**src/rtl/piso_serializer_if.sv**
```systemverilog
`default_nettype none
// ============================================================================
// Module      : piso_serializer_if
// Description : Load/shift handshake bundle for the PISO serializer.
// Revision    : 1.0 - initial release
// ============================================================================
interface piso_serializer_if #(
    parameter int WIDTH = 4,
    parameter int CNT_W = 8
);
    logic [WIDTH-1:0] parallel_in;
    logic             load_valid;
    logic             load_ready;
    logic             shift_enable;
    logic             serial_out;
    logic             serial_valid;
    logic             frame_start;
    logic             frame_last;
    logic [CNT_W-1:0] word_count;

    // Producer and consumer side, seen from outside the serializer
    modport master (
        output parallel_in, load_valid, shift_enable,
        input  load_ready, serial_out, serial_valid, frame_start, frame_last, word_count
    );

    modport slave (
        input  parallel_in, load_valid, shift_enable,
        output load_ready, serial_out, serial_valid, frame_start, frame_last, word_count
    );
endinterface
`default_nettype wire

```
**src/rtl/piso_serializer.sv**
```systemverilog
`default_nettype none
// ============================================================================
// Module      : piso_serializer
// Description : Parallel-in/serial-out stage with one-word holding buffer.
// Revision    : 1.0 - initial release
// ============================================================================
module piso_serializer #(
    parameter int WIDTH     = 4,
    parameter bit MSB_FIRST = 1'b1,
    parameter int CNT_W     = 8
) (
    input  wire logic            clock,
    input  wire logic            reset,
    piso_serializer_if.slave     bus
);
    localparam int                 c_BIT_W   = $clog2(WIDTH);
    localparam logic [c_BIT_W-1:0] c_LAST    = c_BIT_W'(WIDTH - 1);
    localparam int                 c_OUT_BIT = MSB_FIRST ? WIDTH - 1 : 0;

    localparam logic [0:0] c_IDLE  = 1'b0;
    localparam logic [0:0] c_SHIFT = 1'b1;

    logic [0:0]         r_state;
    logic [0:0]         w_state_nxt;
    logic [WIDTH-1:0]   r_sreg;
    logic [WIDTH-1:0]   r_hold;
    logic               r_hold_full;
    logic [c_BIT_W-1:0] r_bit_cnt;
    logic [CNT_W-1:0]   r_word_count;

    logic w_load;
    logic w_consume;
    logic w_end_word;

    assign w_load     = bus.load_valid & ~r_hold_full;
    assign w_consume  = (r_state == c_SHIFT) & bus.shift_enable;
    assign w_end_word = w_consume & (r_bit_cnt == c_LAST);

    // State register
    always_ff @(posedge clock or posedge reset) begin
        if (reset) begin
            r_state <= c_IDLE;
        end else begin
            r_state <= w_state_nxt;
        end
    end

    // Next-state logic
    always_comb begin
        w_state_nxt = r_state;
        case (r_state)
            c_IDLE: begin
                if (w_load) begin
                    w_state_nxt = c_SHIFT;
                end
            end
            c_SHIFT: begin
                if (w_end_word && !r_hold_full && !w_load) begin
                    w_state_nxt = c_IDLE;
                end
            end
            default: w_state_nxt = c_IDLE;
        endcase
    end

    // Datapath: shift register, holding buffer, counters
    always_ff @(posedge clock or posedge reset) begin
        if (reset) begin
            r_sreg       <= '0;
            r_hold       <= '0;
            r_hold_full  <= 1'b0;
            r_bit_cnt    <= '0;
            r_word_count <= '0;
        end else if (r_state == c_IDLE) begin
            if (w_load) begin
                r_sreg    <= bus.parallel_in;
                r_bit_cnt <= '0;
            end
        end else begin
            if (w_end_word) begin
                r_word_count <= r_word_count + CNT_W'(1);
                if (r_hold_full) begin
                    r_sreg      <= r_hold;
                    r_hold_full <= 1'b0;
                    r_bit_cnt   <= '0;
                end else if (w_load) begin
                    r_sreg    <= bus.parallel_in;
                    r_bit_cnt <= '0;
                end
            end else begin
                if (w_consume) begin
                    r_sreg    <= MSB_FIRST ? (r_sreg << 1) : (r_sreg >> 1);
                    r_bit_cnt <= r_bit_cnt + c_BIT_W'(1);
                end
                // Any load that cannot go straight into sreg parks in hold
                if (w_load) begin
                    r_hold      <= bus.parallel_in;
                    r_hold_full <= 1'b1;
                end
            end
        end
    end

    // Output decode, purely from registered state
    always_comb begin
        bus.serial_valid = (r_state == c_SHIFT);
        bus.serial_out   = bus.serial_valid & r_sreg[c_OUT_BIT];
        bus.frame_start  = bus.serial_valid & (r_bit_cnt == '0);
        bus.frame_last   = bus.serial_valid & (r_bit_cnt == c_LAST);
        bus.load_ready   = ~r_hold_full;
        bus.word_count   = r_word_count;
    end
endmodule
`default_nettype wire

```
**src/flat_wrapper.sv**
```systemverilog
// flat-port wrapper written by rule: the top's interface ports become plain ports
module piso_serializer_flat 
#(
    parameter int WIDTH     = 4,
    parameter bit MSB_FIRST = 1'b1,
    parameter int CNT_W     = 8
)
  (clock, reset, bus_parallel_in, bus_load_valid, bus_shift_enable, bus_load_ready, bus_serial_out, bus_serial_valid, bus_frame_start, bus_frame_last, bus_word_count);
  piso_serializer_if #(.WIDTH(WIDTH), .CNT_W(CNT_W)) bus_i ();
  input  wire logic clock;
  input  wire logic reset;
  input wire logic [$bits(bus_i.parallel_in)-1:0] bus_parallel_in;
  input wire logic [$bits(bus_i.load_valid)-1:0] bus_load_valid;
  input wire logic [$bits(bus_i.shift_enable)-1:0] bus_shift_enable;
  output wire logic [$bits(bus_i.load_ready)-1:0] bus_load_ready;
  output wire logic [$bits(bus_i.serial_out)-1:0] bus_serial_out;
  output wire logic [$bits(bus_i.serial_valid)-1:0] bus_serial_valid;
  output wire logic [$bits(bus_i.frame_start)-1:0] bus_frame_start;
  output wire logic [$bits(bus_i.frame_last)-1:0] bus_frame_last;
  output wire logic [$bits(bus_i.word_count)-1:0] bus_word_count;
  assign bus_i.parallel_in = bus_parallel_in;
  assign bus_i.load_valid = bus_load_valid;
  assign bus_i.shift_enable = bus_shift_enable;
  assign bus_load_ready = bus_i.load_ready;
  assign bus_serial_out = bus_i.serial_out;
  assign bus_serial_valid = bus_i.serial_valid;
  assign bus_frame_start = bus_i.frame_start;
  assign bus_frame_last = bus_i.frame_last;
  assign bus_word_count = bus_i.word_count;
  piso_serializer #(.WIDTH(WIDTH), .MSB_FIRST(MSB_FIRST), .CNT_W(CNT_W)) u_core (.clock(clock), .reset(reset), .bus(bus_i));
endmodule
```
**config.mk**
```make
export PLATFORM = asap7
export DESIGN_NAME = piso_serializer_flat
export DESIGN_NICKNAME = d
export VERILOG_FILES = /design/src/rtl/piso_serializer_if.sv /design/src/rtl/piso_serializer.sv /design/src/flat_wrapper.sv
export SDC_FILE = /design/constraint.sdc
export NUM_CORES = 1
export LEC_CHECK = 0
export BUFFER_PORTS_ARGS = -buffer_cell BUFx2_ASAP7_75t_R
export CAP_MARGIN = 20
export CELL_PAD_IN_SITES_DETAIL_PLACEMENT = 1
export CELL_PAD_IN_SITES_GLOBAL_PLACEMENT = 1
export CORE_ASPECT_RATIO = 0.5
export CORE_MARGIN = 1.5
export CORE_UTILIZATION = 40
export CORNER = TC
export CTS_CLUSTER_DIAMETER = 10
export DETAILED_ROUTE_END_ITERATION = 12
export GPL_ROUTABILITY_DRIVEN = 0
export PLACE_DENSITY = 0.85
export REMOVE_ABC_BUFFERS = 1
export SKIP_CTS_REPAIR_TIMING = 1
export SLEW_MARGIN = 20
export SYNTH_ARGS = -nofsm -noshare
export SYNTH_HDL_FRONTEND = slang
export SYNTH_SLANG_ARGS = --single-unit
```
**constraint.sdc**
```tcl
# times in ps, capacitances in fF
create_clock -name clock -period 280 [get_ports clock]
set_input_delay 14 -clock clock [delete_from_list [all_inputs] [get_ports clock]]
set_output_delay 14 -clock clock [all_outputs]
set_load 1 [all_outputs]
```
# Yosys cells after proc, flatten, opt, wreduce, memory -nomap -nowiden
# Index checks and enable logic that the tools add are counted.
op_classes:
  n_mux: 15
  n_shift: 0
  n_lt_le_gt_ge: 0
  eq_ne: 2
  mul: 0
  add_sub_neg: 2
  bitwise: 9
  div_mod_pow: 0
  reduce_logical: 9
ops:
  columns: ["operator", "count"]
  rows:
  - ["$mux W4", 5]
  - ["$mux W2", 5]
  - ["$add A8 B1 Y8 const B", 1]
  - ["$and A1 B1 Y1", 6]
  - ["$mux W1", 4]
  - ["$reduce_and A2 Y1", 2]
  - ["$ne A3 B3 Y1 const B", 1]
  - ["$not A1 Y1", 3]
  - ["$reduce_and A3 Y1", 1]
  - ["$add A2 B1 Y2 const B", 1]
  - ["$eq A2 B2 Y1 const B", 1]
  - ["$logic_and A1 B1 Y1", 2]
  - ["$logic_not A1 Y1", 2]
  - ["$logic_not A2 Y1", 1]
  - ["$pmux W1 S2", 1]
  - ["$reduce_bool A2 Y1", 1]
totals:
  out_inout_bits: 13
  mem_count: 0
  ram_bits: 0
  word_cells: 43
  input_bits: 8
  latchBits: 0
  mem_bits_ro: 0
  ff_bits: 20

# Longest topological paths before layout
logic_depth:
  ltp_word: 6
  depth_mapped: 6
  ltp_nobuf: 5

# Worst setup path before layout
# No wires, ideal clock.
synth_timing:
  path_type: "flip-flop to flip-flop"
  from: "register u_core.r_state, in the netlist u_core.bus.serial_valid"
  to: "register u_core.r_word_count[7], in the netlist u_core.bus.word_count[7]"
  path_slack_ps: 7.1
  stages_incl_launch_ff: 6
  setup_ps: 24.6
  arrival_ps: 248.3
  n_path_buf: 1
  required_time_ps: 255.4
  synth_period_minus_slack_ps: 272.9
  cell_sequence: "DFFASRHQNx1 BUFx4f OR3x1 OR5x1 OR5x1 XNOR2x1"
synth_via:
  elab_chain_cells: 3
synth_rtl:
  columns: ["item", "line", "rtl"]
  rows:
  - ["from (decl)", "piso_serializer.sv:23", "logic [0:0] r_state;"]
  - ["from (signal assigned)", "piso_serializer.sv:42", "r_state <= c_IDLE;"]
  - ["from (signal assigned)", "piso_serializer.sv:44", "r_state <= w_state_nxt;"]
  - ["$and A1 B1 Y1", "piso_serializer.sv:36", "assign w_consume = (r_state == c_SHIFT) & bus.shift_enable;"]
  - ["$and A1 B1 Y1", "piso_serializer.sv:37", "assign w_end_word = w_consume & (r_bit_cnt == c_LAST);"]
  - ["$reduce_and A2 Y1 (no source line) *", null, null]
  - ["to (signal assigned)", "piso_serializer.sv:81", "r_word_count <= r_word_count + CNT_W'(1);"]
  - ["to (decl)", "piso_serializer.sv:29", "logic [CNT_W-1:0] r_word_count;"]
# Mark *: on every way between the ends. The rest lies on a longest branch, timed or not.
# A chain may end at the register's enable or synchronous reset.

# Final worst setup path
layout_timing:
  from: "register u_core.r_state, in the netlist u_core.bus.serial_valid"
  to: "register u_core.r_word_count[6], in the netlist u_core.bus.word_count[6]"
# The elaborated chain is that of the path after synthesis.

==> impl_metrics.json <==
{
  "viasPerCell": 5.84,
  "drt_wl_total_um": 304,
  "ys_types": 24,
  "area_delta_synth_final_pct": 27.9,
  "avgSynthCellArea_um2": 0.146,
  "switching_share_pct": 38.2,
  "synthArstFlopShare_pct": 100,
  "io_buffers": 20,
  "combPwrFrac_pct": 53.8,
  "dieHeight_um": 7.42,
  "fillers": 257,
  "final_nets": 171,
  "setup_viol": 0,
  "power_frac_seq_pct": 37.9,
  "tritoncts": "done",
  "r2r_setup_slack_ps": 22,
  "path_depth": 4,
  "drtIter0Drc": 25,
  "start_util_pct": 43.9,
  "top_layer_used": "M5",
  "grt_start_max_net_pins": 21,
  "synth.top_cells.by_area": "DFFASRHQNx1, XNOR2x2, INVx1, OAI21x1, AND3x1",
  "antenna_left": 0,
  "cts-root-buf": "BUFx2",
  "htreeDepth": 1,
  "hold_path.class": "input pin to asynchronous set/reset pin",
  "clkTransAtPathRegs_ps": 37,
  "yosysMostFrequentCell": "DFFASRHQNx1",
  "dp_slack_ps": 24.6,
  "wl_m2_um": 118,
  "min_period_ps": 258,
  "cts_buffer_depth": 2,
  "drive_gt1_share_pct": 37.7,
  "n_antenna_cell": 0,
  "cts.sinks": 20,
  "p_clk_share_pct": 8.3,
  "path_max_fanout": 5,
  "cap_violations": 0,
  "synth_seq_cells": 20,
  "status": "finished, final reports clean",
  "power_density_mw_per_mm2": 24300,
  "fin_area_um2": 20.0,
  "grtUsageTotal_pct": 4.40,
  "drc": 0,
  "total_power_mw": 0.486,
  "finClkSkew_ps": 4.03,
  "worstSetupStartpoint": "u_core.bus.serial_valid$_DFF_PP0_",
  "die_x_um": 11.8,
  "peakVddDrop_mv": 4.65,
  "dr.pass1.iters": 2,
  "max_slew_margin_pct": 46.8,
  "yosysSeqAreaShare_pct": 48.5,
  "m4_length_um": 24,
  "synth_area_leader_cell": "DFFASRHQNx1",
  "cts_made_buffers": 3,
  "required_ps": 313,
  "intPower_mw": 0.301,
  "fin_crit_sh_pct": 92.0,
  "io_pins": 21,
  "path_delay_family": "simple AND/OR/NAND/NOR gates",
  "setup_ws_ps": 22.3,
  "num_vias": 1122,
  "dp_hpwl_um": 236,
  "grt_pass1_wl_um": 502,
  "syn_inst": 107,
  "crit_path_start_kind": "register",
  "grt.overflow.total": 0,
  "reg2reg_depth": 4,
  "wire_per_inst_um": 1.58,
  "rsz0062_at_grt": "false",
  "cp_data_arrival_time_ps": 290,
  "clkLatencyLatePin_ps": 47,
  "slowest_delay_ps": 67,
  "synth_flop_cell": "DFFASRHQNx1",
  "dpl-instance-area_um2": 19.1,
  "critPathKind": "register to register",
  "tightestPinTransition_ps": 170,
  "p_sw_mw": 0.185,
  "timing.rr.start": "u_core.bus.serial_valid$_DFF_PP0_",
  "grt_pass1_vias": 1052,
  "cp_num_buf_inv": 0,
  "crit_path_end_kind": "register",
  "reg2reg_to": "u_core.bus.word_count[6]$_DFFE_PP0P_",
  "worstPathCellList": "OR3x1, OR5x1, OR4x1, XNOR2x2",
  "final_util_pct": 56.1,
  "worst_path_max_delay_cell": "DFFASRHQNx1",
  "yosysWarnings": 1,
  "max_clock_freq_mhz": 3880,
  "dr_wl_m3_um": 148,
  "placementRows": 15,
  "die-area_um2": 87.9,
  "drv_slew": 0,
  "power_leakage_nw": 12.6,
  "core_area_um2": 35.6,
  "netlist.area_leader.share_pct": 48.5,
  "ys_top_cells_by_count": "DFFASRHQNx1, INVx1, AND3x1, OR3x1",
  "synth_area_um2": 15.6,
  "hold_violations": 0
}
[worst reg2reg max path, stage by stage, from the launching register on]
cell	delay, ps
DFFASRHQNx1	67
OR3x1	38
OR5x1	65
OR4x1	44
XNOR2x2	30
[cell type report]
type / count / area, um^2 / share of cell area, %
clock buffers: 3 / 0.219 / 1.09
clock inverters: 1 / 0.0729 / 0.364
inverters: 19 / 0.831 / 4.15
multi-input cells: 65 / 7.00 / 35.0
flip-flops and latches: 20 / 7.58 / 37.9
well taps: 30 / 0.875 / 4.37
tie cells: 20 / 0.875 / 4.37
repair buffers: 34 / 2.55 / 12.8
[per-layer routing]
metal	GRT usage (%)	up-vias
M3	8.19	46
M6	0	0
M1	-	446
M4	1.79	14
M7	0	-
M5	1.73	0
M2	9.88	616
[power by group through the flow]
| stage | Clock [mW] | Sequential [mW] | Combinational, mW |
|---|---|---|---|
| after floorplan | 0 | 0.192 | 0.185 |
| after global routing | 0.0436 | 0.188 | 0.276 |
| final | 0.0401 | 0.184 | 0.262 |
| after global placement | 0 | 0.187 | 0.259 |
| after CTS | 0.0412 | 0.185 | 0.262 |
| after detailed placement | 0 | 0.188 | 0.261 |
[registers in the layout, indices dropped and copies added, names as in the netlist]
name / flops
u_core.bus.word_count: 8
u_core.r_hold: 4
u_core.r_sreg: 4
u_core.r_bit_cnt: 2
u_core.bus.serial_valid: 1
u_core.r_hold_full: 1
[per-stage QoR]
| step | hold WS [ps] | cells | setup TNS [ps] |
|---|---|---|---|
| finish | 2.36 | 192 | 0 |
| global route | 2.88 | 192 | 0 |
| CTS | -18.5 | 183 | 0 |
| detailed placement | 43.0 | 179 | 0 |
| global placement | 42.6 | 179 | 0 |
| floorplan | 24.7 | 124 | -5.27 |
[worst max-delay path by stage]
stage / to / slack [ps]
6_report: u_core.bus.word_count[6]$_DFFE_PP0P_ / 22
5_1_grt: u_core.bus.word_count[7]$_DFFE_PP0P_ / 17
4_1_cts: u_core.bus.word_count[6]$_DFFE_PP0P_ / 22
3_5_place_dp: u_core.bus.word_count[7]$_DFFE_PP0P_ / 25
3_3_place_gp: u_core.bus.word_count[7]$_DFFE_PP0P_ / 29
2_1_floorplan: u_core.bus.word_count[7]$_DFFE_PP0P_ / -4
[cell usage in the layout, fill, tap and decap left out, drive strengths merged, types with 3 or more instances in the layout]
cell	count
BUF	37
DFFASRHQN	20
TIEHI	20
INV	20
OR3	7
AND3	7
XNOR2	7
NAND2	6
OAI21	6
AO21	5
OA21	5
OA211	5
NOR2	4
AND2	3
[kinds of logic after synthesis]
| kind of cell | share of synthesized area, % |
|---|---|
| buffers and inverters | 6.52 |
| AO/OA/AOI/OAI | 18.4 |
| flip-flops | 48.5 |
| XOR/XNOR | 7.27 |
| AND/OR/NAND/NOR | 19.1 |
| other | 0.280 |
(Power assumes the default switching activity.)
